$ cat config.mk
export PLATFORM = ihp-sg13g2
export DESIGN_NAME = dcache_refill_ctrl
export DESIGN_NICKNAME = d
export VERILOG_FILES = /design/src/rtl/dcache_refill_ctrl.sv
export SDC_FILE = /design/constraint.sdc
export NUM_CORES = 1
export LEC_CHECK = 0
export BUFFER_PORTS_ARGS = -buffer_cell sg13g2_buf_2
export CAP_MARGIN = 0
export CORE_ASPECT_RATIO = 1.25
export CORE_MARGIN = 35
export CORE_UTILIZATION = 47
export DETAILED_ROUTE_END_ITERATION = 8
export HOLD_SLACK_MARGIN = 0.03
export PLACE_DENSITY = 0.94
export RECOVER_POWER = 25
export SLEW_MARGIN = 40
export SYNTH_ARGS = -nofsm -noshare
export SYNTH_HDL_FRONTEND = slang
export SYNTH_SLANG_ARGS = --single-unit
$ cat constraint.sdc
create_clock -name clk -period 1.9 [get_ports clk]
set_clock_uncertainty 0.2 [all_clocks]
set_input_delay 0 -clock clk [delete_from_list [all_inputs] [get_ports clk]]
set_output_delay 0 -clock clk [all_outputs]
set_load 0.01 [all_outputs]
$ cat src/rtl/dcache_refill_ctrl.sv
`default_nettype none
// +--------------------------------------------------------------------------+
// | dcache_refill_ctrl: dirty-victim write-back and word-by-word line refill |
// | Revision: 1.0                                                            |
// +--------------------------------------------------------------------------+
module dcache_refill_ctrl #(
  parameter int ADDRESS_WIDTH  = 32,
  parameter int DATA_WIDTH     = 32,
  parameter int WORDS_PER_LINE = 4,
  parameter int IDX_WIDTH      = $clog2(WORDS_PER_LINE)
) (
  input  logic                     clk,
  input  logic                     rst,
  input  logic                     MissM,
  input  logic [ADDRESS_WIDTH-1:0] AddrM,
  input  logic                     VictimDirty,
  input  logic [ADDRESS_WIDTH-1:0] VictimAddr,
  input  logic [DATA_WIDTH-1:0]    VictimData,
  output logic                     MemReq,
  output logic                     MemWE,
  output logic [ADDRESS_WIDTH-1:0] MemAddr,
  output logic [DATA_WIDTH-1:0]    MemWData,
  input  logic                     MemReady,
  input  logic [DATA_WIDTH-1:0]    MemRData,
  output logic                     CacheWE,
  output logic [IDX_WIDTH-1:0]     WordIdx,
  output logic [DATA_WIDTH-1:0]    CacheWData,
  output logic                     SetValid,
  output logic                     Busy
);

  localparam int c_WORD_SHIFT = $clog2(DATA_WIDTH / 8);
  localparam int c_OFF_BITS   = $clog2(WORDS_PER_LINE * DATA_WIDTH / 8);
  localparam logic [ADDRESS_WIDTH-1:0] c_LINE_MASK =
    ~ADDRESS_WIDTH'({c_OFF_BITS{1'b1}});
  localparam logic [IDX_WIDTH-1:0] c_LAST_IDX = IDX_WIDTH'(WORDS_PER_LINE - 1);

  typedef enum logic [1:0] {
    S_IDLE = 2'd0,
    S_WB   = 2'd1,
    S_FILL = 2'd2,
    S_DONE = 2'd3
  } state_t;

  state_t                   r_state;
  state_t                   w_next_state;
  logic [IDX_WIDTH-1:0]     r_idx;
  logic [ADDRESS_WIDTH-1:0] r_miss_base;
  logic [ADDRESS_WIDTH-1:0] r_victim_base;
  logic [ADDRESS_WIDTH-1:0] w_word_off;
  logic                     w_last;

  // Byte offset of the current beat inside the line; sums wrap modulo 2^ADDRESS_WIDTH.
  assign w_word_off = ADDRESS_WIDTH'(r_idx) << c_WORD_SHIFT;
  assign w_last     = (r_idx == c_LAST_IDX);
  assign Busy       = (r_state != S_IDLE);

  always_ff @(posedge clk or posedge rst) begin
    if (rst) begin
      r_state <= S_IDLE;
    end else begin
      r_state <= w_next_state;
    end
  end

  always_comb begin
    w_next_state = r_state;
    MemReq       = 1'b0;
    MemWE        = 1'b0;
    MemAddr      = '0;
    MemWData     = '0;
    CacheWE      = 1'b0;
    WordIdx      = '0;
    CacheWData   = '0;
    SetValid     = 1'b0;
    case (r_state)
      S_IDLE: begin
        if (MissM) begin
          w_next_state = VictimDirty ? S_WB : S_FILL;
        end
      end
      S_WB: begin
        MemReq   = 1'b1;
        MemWE    = 1'b1;
        MemAddr  = r_victim_base + w_word_off;
        MemWData = VictimData;
        WordIdx  = r_idx;
        if (MemReady && w_last) begin
          w_next_state = S_FILL;
        end
      end
      S_FILL: begin
        MemReq  = 1'b1;
        MemAddr = r_miss_base + w_word_off;
        WordIdx = r_idx;
        if (MemReady) begin
          CacheWE    = 1'b1;
          CacheWData = MemRData;
          if (w_last) begin
            w_next_state = S_DONE;
          end
        end
      end
      S_DONE: begin
        SetValid     = 1'b1;
        w_next_state = S_IDLE;
      end
      default: begin
        w_next_state = S_IDLE;
      end
    endcase
  end

  // Victim dirtiness is carried by the WB/FILL choice, so it is not stored separately.
  always_ff @(posedge clk or posedge rst) begin
    if (rst) begin
      r_idx         <= '0;
      r_miss_base   <= '0;
      r_victim_base <= '0;
    end else begin
      case (r_state)
        S_IDLE: begin
          if (MissM) begin
            r_miss_base   <= AddrM & c_LINE_MASK;
            r_victim_base <= VictimAddr;
            r_idx         <= '0;
          end
        end
        S_WB, S_FILL: begin
          if (MemReady) begin
            r_idx <= w_last ? '0 : r_idx + 1'b1;
          end
        end
        default: begin
          r_idx <= r_idx;
        end
      endcase
    end
  end

endmodule
`default_nettype wire

**Yosys cells after proc, flatten, opt, wreduce, memory -nomap -nowiden**

Index checks and enable logic that the tools add are counted.

- Bits in latches: 0
- Memories: 0
- Word-level logic and storage cells: 44
- Output and inout port bits: 103
- Input bits: 133
- Memory bits (writable): 0
- Register bits: 64
- ROM bits: 0

- $add $sub $neg: 3
- Multipliers: 0
- Equal/unequal tests: 9
- Divide/modulo/power cells: 0
- Bitwise operators: 0
- Mux-type cells: 20
- Order comparisons: 0
- Shift-type cells: 0
- Reduce and logical (&&, ||, !) cells: 8

Operator list:

| kind | count |
|---|---|
| $mux W32 | 3 |
| $add A32 B4 Y32 | 2 |
| $pmux W32 S2 | 1 |
| $mux W2 | 9 |
| $ne A2 B2 Y1 const B | 4 |
| $pmux W2 S4 | 1 |
| $eq A2 B2 Y1 const B | 3 |
| $mux W1 | 5 |
| $pmux W2 S2 | 1 |
| $reduce_and A4 Y1 | 1 |
| $reduce_bool A2 Y1 | 2 |
| $reduce_and A3 Y1 | 1 |
| $add A2 B1 Y2 const B | 1 |
| $eq A2 B1 Y1 const B | 1 |
| $logic_not A2 Y1 | 1 |
| $ne A2 B1 Y1 const B | 1 |
| $reduce_and A2 Y1 | 1 |
| $reduce_or A2 Y1 | 1 |
| $logic_and A1 B1 Y1 | 1 |

**Longest topological paths before layout**

Gate-level depths: netlist of the first run.

- Depth after elaboration: 4
- Mapped depth: 8
- Depth with buffers taken out: 5

**Worst setup path after synthesis of the first run**

OpenSTA, ideal clock, no wires.

- Kind: register to output
- Start point: reg r_victim_base[7]
- End point: out MemAddr[28]
- Stages on the path, launching flop included: 7
- Data arrival time: 1.137 ns
- Path slack: 0.563 ns
- Buffers on the path: 1
- Path through: dfrbpq_1 nand3_1 nor4_2 buf_8 nand4_1 xor2_1 o21ai_1

- Longest elaborated chain between the ends: 2

Ends and longest elaborated chain:

| element | line | RTL |
|---|---|---|
| start, declared | 49 | `logic [ADDRESS_WIDTH-1:0] r_victim_base;` |
| start signal, assigned | 125 | `r_victim_base <= VictimAddr;` |
| $add A32 B4 Y32 | 85 | `MemAddr = r_victim_base + w_word_off;` |
| $pmux W32 S2 | 76 | `case (r_state)` |
| end, declared | 21 | `output logic [ADDRESS_WIDTH-1:0] MemAddr,` |

No other way between the ends.

**Final worst setup path of the first run**

- Start point: reg r_victim_base[15]
- End point: out MemAddr[26]

Same word-level chain as after synthesis.

==> results.sh, run 1 <==
export IMPL_cpMostUsedCell="nand4_1"
export IMPL_mappedNetlistNets=525
export IMPL_startpoint="r_victim_base[15]"
export IMPL_pwr_density_cell_mw_per_mm2=606
export IMPL_post_route_min_period_ns=1.89
export IMPL_place_ws_ns=0.138
export IMPL_final_setup_violation_count=0
export IMPL_yosys_area_top_type="dfrbpq_1"
export IMPL_endpoint_kind="primary output"
export IMPL_coreArea_mm2=0.0138
export IMPL_dieHeight_um=204
export IMPL_route_detailed_vias_per_inst=6.27
export IMPL_timing_hold_violations_final=0
export IMPL_r2r_slack_ns=0.34
export IMPL_worst_reg2reg_path_startpoint="r_state[1]"
export IMPL_antenna_diode_count=0
export IMPL_chain_of_cells_forming_the_critical_path="nand4_1, nor4_2, buf_4, nand4_1, xor2_1, o21ai_1, buf_2"
export IMPL_die_w_um=178
export IMPL_status="finished, violations left"
export IMPL_post_drt_wl_per_cell_um=38.7
export IMPL_cts_path_max_buffers=2
export IMPL_ioPinCount=236
export IMPL_placed_cells=640
export IMPL_firstDrtPassIters=5
export IMPL_stdcell_count=852
export IMPL_post_route_worst_setup_slack_ns=0.0149
export IMPL_syn_avg_cell_area_um2=17.3
export IMPL_drt_iter0_drc=541
export IMPL_total_power_w=0.00746
export IMPL_start_kind="flop"
export IMPL_cp_slowest_cell="nor4_2"
export IMPL_failing_checks="fanout limit"
export IMPL_tritoncts_num_buffers=17
export IMPL_cp_data_arrival_time_ns=1.69
export IMPL_leakagePower_nw=251
export IMPL_vias=5341
export IMPL_worst_hold_slack_ns=0.0174
export IMPL_fin_nets=987
export IMPL_power_frac_comb_pct=43.9
export IMPL_critPathMaxFanout=8
export IMPL_timing_critical_path_to="MemAddr[26]"
export IMPL_inserted_tap_cell_count=0
export IMPL_dpl_hpwl_mm=20.3
export IMPL_drt_drc_violations_left=0
export IMPL_worst_r2r_endpoint="r_miss_base[8]"
export IMPL_timing_fmax_mhz=530
export IMPL_post_synth_main_area_contributors="dfrbpq_1 46%, mux2_1 16%, and2_1 10%, xor2_1 5.1%, nand2_1 3.6%"
export IMPL_yosys_warnings=1
export IMPL_r2r_worst_path_cells=4
export IMPL_switchingPower_w=0.00239
export IMPL_postSynthCellCount=392
export IMPL_global_route_overflow=0
export IMPL_syn_area_mm2=0.00680
export IMPL_tritoncts="done"
export IMPL_clkSinkCount=64
export IMPL_synth_lib_cells_used_distinct=27
export IMPL_max_slew_worst_pin_slew_ns=0.261
export IMPL_number_of_cell_rows=34
export IMPL_floorplan_die_area_mm2=0.0363
export IMPL_first_pass_grt_wire_length_mm=40.3
export IMPL_cts_root_buf="buf_4"
export IMPL_antenna_violating_nets_post_route=0
export IMPL_p_sw_share_pct=32.1
export IMPL_antenna_found_initial=1
export IMPL_total_area_of_sequential_cells_mm2=0.00316
export IMPL_seq_power_share_pct=42.4
export IMPL_seq_area_frac_synth_pct=46.1
export IMPL_final_layout_size_suffix_gt1_share_pct=32.0
export IMPL_multi_input_comb_area_mm2=0.00333
export IMPL_max_vdd_ir_drop_uv=7050
export IMPL_hold_path_class="in -> out"
export IMPL_synth_seq_cells=64
export IMPL_setup_worst_path_class="reg -> out"
export IMPL_crit_path_max_incr_delay_ns=0.23
export IMPL_track_usage_pct=10.4
export IMPL_initial_core_util_pct=49.2
export IMPL_power_clock_fraction_pct=13.7
export IMPL_netlist_area_leader_share_pct=46.1
export IMPL_area_growth_synth_to_final_pct=81.3
export IMPL_count_of_h_tree_levels_built_during_cts=4
export IMPL_grt_setup_unrepaired="yes"
export IMPL_cp_required_ns=1.70
export IMPL_slew_violations=0
export IMPL_clkSlewWorstSetupHoldPaths_ns=0.03
export IMPL_insertion_delay_ns=0.33
export IMPL_internal_power_w=0.00507
export IMPL_drv_fanout=1
export IMPL_place_gp_congestion=0.631
export IMPL_max_cap_violation_count=0
export IMPL_grt_max_degree=17
export IMPL_relSlewSlack_pct=89.6
export IMPL_first_global_vias=4637
export IMPL_routed_wirelength_mm=33.0
export IMPL_final_min_period_over_clock_period_pct=99.2
export IMPL_io_buffers=231
export IMPL_fillers=368
-- how the worst min path moves through the flow --
stage | from | endpoint | slack (ns) | depth (start not counted)
4_1_cts | MemRData[15] | CacheWData[15] | 0.007 | 3
5_1_grt | VictimData[4] | MemWData[4] | 0.03 | 3
3_3_place_gp | AddrM[21] | r_miss_base[21] | -0.008 | 2
6_report | MemRData[26] | CacheWData[26] | 0.02 | 3
3_5_place_dp | VictimAddr[18] | r_victim_base[18] | -0.007 | 2
2_1_floorplan | MemRData[0] | CacheWData[0] | -0.13 | 1
-- repair_timing --
| item | CTS | global route |
|---|---|---|
| gates cloned | 0 | 0 |
| pin swaps | 4 | 13 |
| hold buffers | 133 | 32 |
| setup buffers | 5 | 25 |
| resized for setup | 2 | 15 |
| setup endpoints to repair | 11 | 43 |
| hold endpoints to repair | 139 | 32 |
-- worst max-delay path, delay by kind of cell (launching register included) --
| family | cells | cell delay, ns |
|---|---|---|
| simple gates | 3 | 0.58 |
| buf+inv | 2 | 0.30 |
| flops | 1 | 0.20 |
| xor+xnor | 1 | 0.14 |
| compound gates | 1 | 0.13 |
-- cells by family (layout without fill, tap and decap cells) --
| group | after synthesis | count (layout) | synth area share [%] |
|---|---|---|---|
| simple gates | 160 | 160 | 21.5 |
| flops | 64 | 64 | 46.1 |
| mux | 60 | 60 | 16.0 |
| buf+inv | 42 | 502 | 4.99 |
| compound gates | 39 | 39 | 5.60 |
| xor+xnor | 27 | 27 | 5.77 |
-- cell type report --
| type | count | share of cell area [%] |
|---|---|---|
| inverter | 13 | 0.574 |
| timing repair buffer | 472 | 43.6 |
| sequential | 64 | 25.6 |
| clock buffer | 17 | 3.18 |
| multi-input combinational | 286 | 27.0 |
-- flip-flops by register name, indices dropped and copies added, names as in the netlist --
register / count
r_state: 2
r_idx: 2
r_victim_base: 32
r_miss_base: 28
-- cell usage after synthesis --
library cell / number
and2_1: 76
dfrbpq_1: 64
mux2_1: 59
nand2_1: 34
o21ai_1: 26
buf_1: 24
xor2_1: 24
nand3_1: 15
inv_1: 13
nand4_1: 13
a22oi_1: 7
nor2_1: 5
a21o_1: 4
buf_8: 3
nor3_1: 3
nor4_2: 3
xnor2_1: 3
a21oi_1: 2
and3_1: 2
nand2b_1: 2
nand3b_1: 2
nor2b_1: 2
or2_1: 2
buf_2: 1
buf_4: 1
mux2_2: 1
nor2_2: 1
-- layer usage --
metal | share of wire (%) | vias up | routed length (um) | track usage, %
Metal1 | - | 2299 | - | -
Metal2 | 56 | 2664 | 18400 | 29.2
Metal3 | 35 | 373 | 11600 | 13.3
Metal4 | 8.8 | 5 | 2900 | 0.927
Metal5 | 0.12 | - | 38 | 0
-- through the flow --
stage / cell area (um^2) / utilization [%] / TNS (ns)
6_report: 12300 / 89.2 / 0
4_1_cts: 11600 / 83.9 / 0
2_1_floorplan: 6800 / - / 0
3_3_place_gp: 8990 / 65.0 / 0
5_1_grt: 12300 / 89.2 / -0.749
3_5_place_dp: 8990 / 65.0 / 0
-- power by group through the flow --
stage / registers [W] / clock network, W / logic (W)
2_1_floorplan: 0.00300 / 0 / 0.00164
3_3_place_gp: 0.00308 / 0 / 0.00261
3_5_place_dp: 0.00313 / 0 / 0.00268
4_1_cts: 0.00311 / 0.00101 / 0.00294
5_1_grt: 0.00320 / 0.00109 / 0.00349
6_report: 0.00316 / 0.00102 / 0.00328
-- layout by cell type (no fill, tap or decap), types with 3 or more instances in the layout --
| cell | n |
|---|---|
| xnor2_1 | 3 |
| nor4_2 | 3 |
| dfrbpq_2 | 12 |
| o21ai_1 | 26 |
| buf_8 | 17 |
| buf_2 | 236 |
| a21o_1 | 4 |
| nand4_1 | 13 |
| nand2_1 | 34 |
| nand3_1 | 15 |
| mux2_1 | 59 |
| buf_1 | 69 |
| dlygate4sd3_1 | 165 |
| dfrbpq_1 | 52 |
| xor2_1 | 24 |
| a22oi_1 | 7 |
| nor3_1 | 3 |
| nor2_1 | 5 |
| inv_1 | 13 |
| and2_1 | 76 |
No activity file was read; power rests on OpenSTA's default activity.
==> run 2, diff against run 1 <==
Settings changed: CORE_MARGIN 35 to unset, CORE_UTILIZATION 47 to 45, PLACE_DENSITY 0.94 to 0.91.
==> run 2 against run 1 <==
  * The run still ends with fanout limit unresolved
  * Total power shrank 2.4%
  * Routed wire length shrank 15%
  * Global-route usage grew 3.0 points
  * Critical path type unchanged
  * Critical endpoint is now MemAddr[31]
==> results.sh, run 2 (synthesized netlist as in run 1, its figures left out) <==
export IMPL_status="finished, violations left"
export IMPL_failing_checks="fanout limit"
export IMPL_power_clock_fraction_pct=14.0
export IMPL_clkSinkCount=64
export IMPL_leakagePower_nw=296
export IMPL_routed_wirelength_mm=28.0
export IMPL_max_vdd_ir_drop_uv=7560
export IMPL_cp_data_arrival_time_ns=1.65
export IMPL_timing_hold_violations_final=0
export IMPL_stdcell_count=845
export IMPL_power_frac_comb_pct=42.7
export IMPL_final_layout_size_suffix_gt1_share_pct=31.8
export IMPL_antenna_diode_count=0
export IMPL_first_global_vias=4459
export IMPL_max_slew_worst_pin_slew_ns=0.259
export IMPL_routed_wl_metal4_mm=3.05
export IMPL_antenna_found_initial=0
export IMPL_drv_fanout=1
export IMPL_firstDrtPassIters=5
export IMPL_largest_register="r_victim_base"
export IMPL_fin_nets=980
export IMPL_largest_register_ffs=32
export IMPL_hold_path_class="in -> out"
export IMPL_drt_drc_violations_left=0
export IMPL_final_cell_area_mm2=0.0122
export IMPL_count_of_h_tree_levels_built_during_cts=4
export IMPL_dpl_hpwl_mm=15.5
export IMPL_track_usage_pct=13.4
export IMPL_drt_iter0_drc=440
export IMPL_max_cap_violation_count=0
export IMPL_largestRegisters="r_victim_base (32), r_miss_base (28)"
export IMPL_dieHeight_um=172
export IMPL_place_gp_congestion=0.632
export IMPL_setup_worst_path_class="reg -> out"
export IMPL_layout_cells_most_common_list="231 x buf_2, 158 x dlygate4sd3_1, 76 x and2_1"
export IMPL_pwr_density_cell_mw_per_mm2=597
export IMPL_slew_violations=0
export IMPL_relSlewSlack_pct=89.7
export IMPL_tritoncts="done"
export IMPL_start_kind="flop"
export IMPL_post_drt_wl_per_cell_um=33.1
export IMPL_antenna_violating_nets_post_route=0
export IMPL_clkSlewWorstSetupHoldPaths_ns=0.03
export IMPL_tritoncts_num_buffers=17
export IMPL_cp_required_ns=1.70
export IMPL_final_min_period_over_clock_period_pct=97.3
export IMPL_initial_core_util_pct=46.9
export IMPL_endpoint_kind="primary output"
export IMPL_timing_fmax_mhz=541
export IMPL_coreArea_mm2=0.0145
export IMPL_internal_power_w=0.00503
export IMPL_cts_root_buf="buf_4"
export IMPL_placed_cells=639
export IMPL_insertion_delay_ns=0.33
export IMPL_routed_wl_metal3_mm=10.0
export IMPL_inserted_tap_cell_count=0
export IMPL_post_route_min_period_ns=1.85
export IMPL_r2r_slack_ns=0.31
export IMPL_floorplan_die_area_mm2=0.0250
export IMPL_ioPinCount=236
export IMPL_wl_metal2_mm=14.9
export IMPL_route_detailed_vias_per_inst=6.03
export IMPL_vias=5094
export IMPL_die_w_um=145
export IMPL_number_of_cell_rows=35
export IMPL_cts_path_max_buffers=2
export IMPL_global_route_overflow=0
export IMPL_critPathMaxFanout=8
export IMPL_fillers=436
export IMPL_seq_power_share_pct=43.3
export IMPL_final_common_cell="buf_2"
export IMPL_grt_setup_unrepaired="yes"
export IMPL_switchingPower_w=0.00226
export IMPL_grt_max_degree=17
export IMPL_setup_total_negative_slack_ns=0
export IMPL_area_growth_synth_to_final_pct=79.6
export IMPL_first_pass_grt_wire_length_mm=36.2
export IMPL_placement_cell_area_mm2=0.00896
export IMPL_p_sw_share_pct=31.0
export IMPL_io_buffers=231
export IMPL_final_setup_violation_count=0
==> run 2: cell count changes in the layout (fill, tap and decap cells not counted), sizes merged <==
cell         previous run  this run
dlygate4sd3           165       158
==> run 2: layout make-up <==
class | count | area, um^2 | share of cell area (%)
inverters | 13 | 70.8 | 0.580
repair buffers | 465 | 5270 | 43.1
clock buffers | 17 | 392 | 3.21
flip-flops and latches | 64 | 3160 | 25.9
multi-input cells | 286 | 3320 | 27.2
==> run 2: per-layer routing <==
layer   track usage, %  vias to the layer above  share of wire [%]
Metal1               -                     2276                  -
Metal2            38.6                     2450                 53
Metal3            16.8                      366                 36
Metal4            1.58                        2                 11
Metal5               0                        -              0.029
==> run 2: per-stage QoR <==
| step | hold slack (ns) | util [%] | setup slack [ns] | total power [W] |
|---|---|---|---|---|
| finish | 0.00997 | 84.3 | 0.0505 | 0.00728 |
| floorplan | -0.129 | - | 0.371 | 0.00464 |
| global placement | -0.00706 | 61.9 | 0.229 | 0.00560 |
| CTS | 0.00155 | 79.9 | 0.00259 | 0.00691 |
| detailed placement | -0.00726 | 61.9 | 0.149 | 0.00570 |
| global route | 0.0253 | 84.3 | -0.0655 | 0.00761 |
==> run 2: critical path, cell delays in order (launching register included) <==
cell and delay, ns:
dfrbpq_2 0.20, nand4_1 0.19, nor4_2 0.20, buf_4 0.18, buf_1 0.08, nand4_1 0.12
xor2_1 0.13, o21ai_1 0.11, buf_2 0.12
==> run 2: worst paths after layout <==
check                                          to              start  depth (start not counted)
worst max-delay path                  MemAddr[31]  r_victim_base[17]                          8
worst min-delay path               CacheWData[28]       MemRData[28]                          3
worst max register to register         r_state[0]         r_state[1]                          5
worst min register to register     r_miss_base[7]     r_miss_base[7]                          1
max in group asynchronous         r_miss_base[13]                rst                          5
min in group asynchronous       r_victim_base[17]                rst                          3
==> run 2: what timing repair did <==
action | 4_1_cts | 5_1_grt
setup buffers | 3 | 28
endpoints found under the setup margin | 10 | 22
hold buffers | 133 | 25
pin swaps | 4 | 9
gates cloned | 0 | 0
hold endpoints to repair | 149 | 25
resized for setup | 1 | 14
==> run 2: power by group through the flow <==
stage / Clock [W] / Combinational [W] / Sequential (W)
after floorplan: 0 / 0.00164 / 0.00300
after global placement: 0 / 0.00251 / 0.00308
after detailed placement: 0 / 0.00257 / 0.00313
after CTS: 0.00101 / 0.00278 / 0.00311
after global routing: 0.00108 / 0.00333 / 0.00321
final: 0.00102 / 0.00311 / 0.00316
==> run 3, diff against run 2 <==
Settings changed: CORE_UTILIZATION 45 to 47, CTS_BUF_LIST set to sg13g2_buf_16, PLACE_DENSITY 0.91 to 0.94.
==> run 3 against run 2 <==
  * The run still ends with fanout limit unresolved
  * Routed wire length shrank 0.94%
  * Register-to-register slack is essentially flat
  * Sequential cell count is the same
  * Fmax grew 3.1%
  * Core utilization is essentially flat
  * Global-route usage grew 1.9 points
  * Cell area shrank 2.1%
  * Die area shrank 3.3%
  * Largest cell class unchanged
  * Hold slack gained 0.11 ns
  * Sequential share of layout area grew 0.40 points
  * Clock power grew 74%
==> results.sh, run 3 (synthesized netlist as in run 1, its figures left out) <==
export IMPL_max_slew_worst_pin_slew_ns=0.338
export IMPL_max_cap_violation_count=0
export IMPL_clkSlewWorstSetupHoldPaths_ns=0.02
export IMPL_final_min_period_over_clock_period_pct=94.4
export IMPL_final_setup_violation_count=0
export IMPL_failing_checks="fanout limit"
export IMPL_fin_nets=931
export IMPL_dpl_hpwl_mm=16.0
export IMPL_number_of_cell_rows=35
export IMPL_dieHeight_um=169
export IMPL_timing_fmax_mhz=558
export IMPL_firstDrtPassIters=5
export IMPL_cp_required_ns=1.70
export IMPL_largest_register="r_victim_base"
export IMPL_grt_max_degree=17
export IMPL_count_of_h_tree_levels_built_during_cts=4
export IMPL_area_growth_synth_to_final_pct=75.8
export IMPL_track_usage_pct=15.3
export IMPL_relSlewSlack_pct=86.5
export IMPL_largestRegisters="r_victim_base (32), r_miss_base (28)"
export IMPL_worst_reg2reg_path_startpoint="r_state[1]"
export IMPL_final_common_cell="buf_2"
export IMPL_startpoint="r_victim_base[16]"
export IMPL_fillers=394
export IMPL_post_drt_wl_per_cell_um=34.8
export IMPL_inserted_tap_cell_count=0
export IMPL_coreArea_mm2=0.0142
export IMPL_drt_iter0_drc=576
export IMPL_antenna_found_initial=0
export IMPL_r2r_slack_ns=0.30
export IMPL_status="finished, violations left"
export IMPL_routed_wirelength_mm=27.7
export IMPL_global_route_overflow=0
export IMPL_insertion_delay_ns=0.20
export IMPL_cts_path_max_buffers=2
export IMPL_drv_fanout=1
export IMPL_initial_core_util_pct=48.0
export IMPL_timing_hold_violations_final=0
export IMPL_antenna_violating_nets_post_route=0
export IMPL_route_detailed_vias_per_inst=6.21
export IMPL_clkSinkCount=64
export IMPL_largest_register_ffs=32
export IMPL_crit_path_max_incr_delay_ns=0.22
export IMPL_endpoint_kind="primary output"
export IMPL_vias=4945
export IMPL_floorplan_die_area_mm2=0.0242
export IMPL_layout_cells_most_common_list="230 x buf_2, 129 x dlygate4sd3_1, 76 x and2_1"
export IMPL_final_layout_size_suffix_gt1_share_pct=32.3
export IMPL_tritoncts_num_buffers=17
export IMPL_leakagePower_nw=296
export IMPL_place_gp_congestion=0.519
export IMPL_post_route_min_period_ns=1.79
export IMPL_chain_of_cells_forming_the_critical_path="nand4_1, buf_2, nor4_2, buf_1, nand3_1, xor2_1, o21ai_1, buf_2"
export IMPL_timing_critical_path_to="MemAddr[20]"
export IMPL_final_cell_area_mm2=0.0119
export IMPL_slew_violations=0
export IMPL_antenna_diode_count=0
export IMPL_first_global_vias=4615
export IMPL_ioPinCount=236
export IMPL_start_kind="flop"
export IMPL_worst_r2r_endpoint="r_miss_base[6]"
export IMPL_setup_worst_path_class="reg -> out"
export IMPL_total_power_w=0.00792
export IMPL_cts_root_buf="buf_16"
export IMPL_die_w_um=143
export IMPL_post_route_worst_setup_slack_ns=0.107
export IMPL_tritoncts="done"
export IMPL_cp_slowest_cell="dfrbpq_1"
export IMPL_pwr_density_cell_mw_per_mm2=663
export IMPL_r2r_worst_path_cells=5
export IMPL_place_ws_ns=0.145
export IMPL_hold_path_class="reg -> reg"
export IMPL_setup_total_negative_slack_ns=0
export IMPL_cp_data_arrival_time_ns=1.59
export IMPL_io_buffers=231
export IMPL_critPathMaxFanout=5
export IMPL_placement_cell_area_mm2=0.00897
export IMPL_cpMostUsedCell="buf_2"
export IMPL_final_util_pct=84.4
export IMPL_first_pass_grt_wire_length_mm=39.4
export IMPL_max_vdd_ir_drop_uv=7830
export IMPL_drt_drc_violations_left=0
## run 3: changes by cell type in the layout (fill, tap and decap cells not counted), sizes merged
| cell | previous run | this run |
|---|---|---|
| dlygate4sd3 | 158 | 129 |
| buf | 324 | 304 |
## run 3: metrics by stage
step | instances | hold slack [ns]
after detailed placement | 639 | -0.00734
final | 796 | 0.115
after global placement | 639 | -0.00845
after CTS | 786 | 0.119
after global routing | 796 | 0.120
after floorplan | 392 | -0.129
## run 3: cell type report
class | instances | area, um^2 | area share (%)
multi-input combinational | 286 | 3330 | 27.9
clock buffer | 17 | 771 | 6.46
timing repair buffer | 416 | 4640 | 38.8
inverter | 13 | 70.8 | 0.592
sequential | 64 | 3140 | 26.3
## run 3: worst min-delay path by stage
stage               cells past startpoint           endpoint              from
floorplan                               1      CacheWData[0]       MemRData[0]
global placement                        2    r_miss_base[10]         AddrM[10]
detailed placement                      2  r_victim_base[14]    VictimAddr[14]
CTS                                     1   r_victim_base[0]  r_victim_base[0]
global route                            1    r_miss_base[18]   r_miss_base[18]
finish                                  1    r_miss_base[12]   r_miss_base[12]
## run 3: routing by layer
| metal | global-route usage [%] | routed length (um) | vias up |
|---|---|---|---|
| Metal5 | 0 | 56 | - |
| Metal4 | 2.87 | 2930 | 12 |
| Metal3 | 17.6 | 9290 | 373 |
| Metal2 | 43.7 | 15400 | 2372 |
| Metal1 | - | - | 2188 |
## run 3: repair_timing
| action | in CTS | in global routing |
|---|---|---|
| endpoints found under the hold margin | 129 | 0 |
| pin swaps | 1 | 7 |
| endpoints found under the setup margin | 7 | 18 |
| gates resized for setup | 0 | 3 |
| setup buffers | 1 | 10 |
| hold buffers | 129 | 0 |
## run 3: power by group
part,switching (W),internal [W],total [W]
Combinational,0.00146,0.00152,0.00298
Clock,0.000482,0.00129,0.00177
Sequential,0.000409,0.00276,0.00317
Total,0.00236,0.00556,0.00792
## run 3: critical path: cells and delay by family, from the launching register on
kind / cells / cell delay, ns
XOR/XNOR: 1 / 0.15
buffers and inverters: 3 / 0.41
AO/OA/AOI/OAI: 1 / 0.12
AND/OR/NAND/NOR: 3 / 0.48
flip-flops: 1 / 0.22
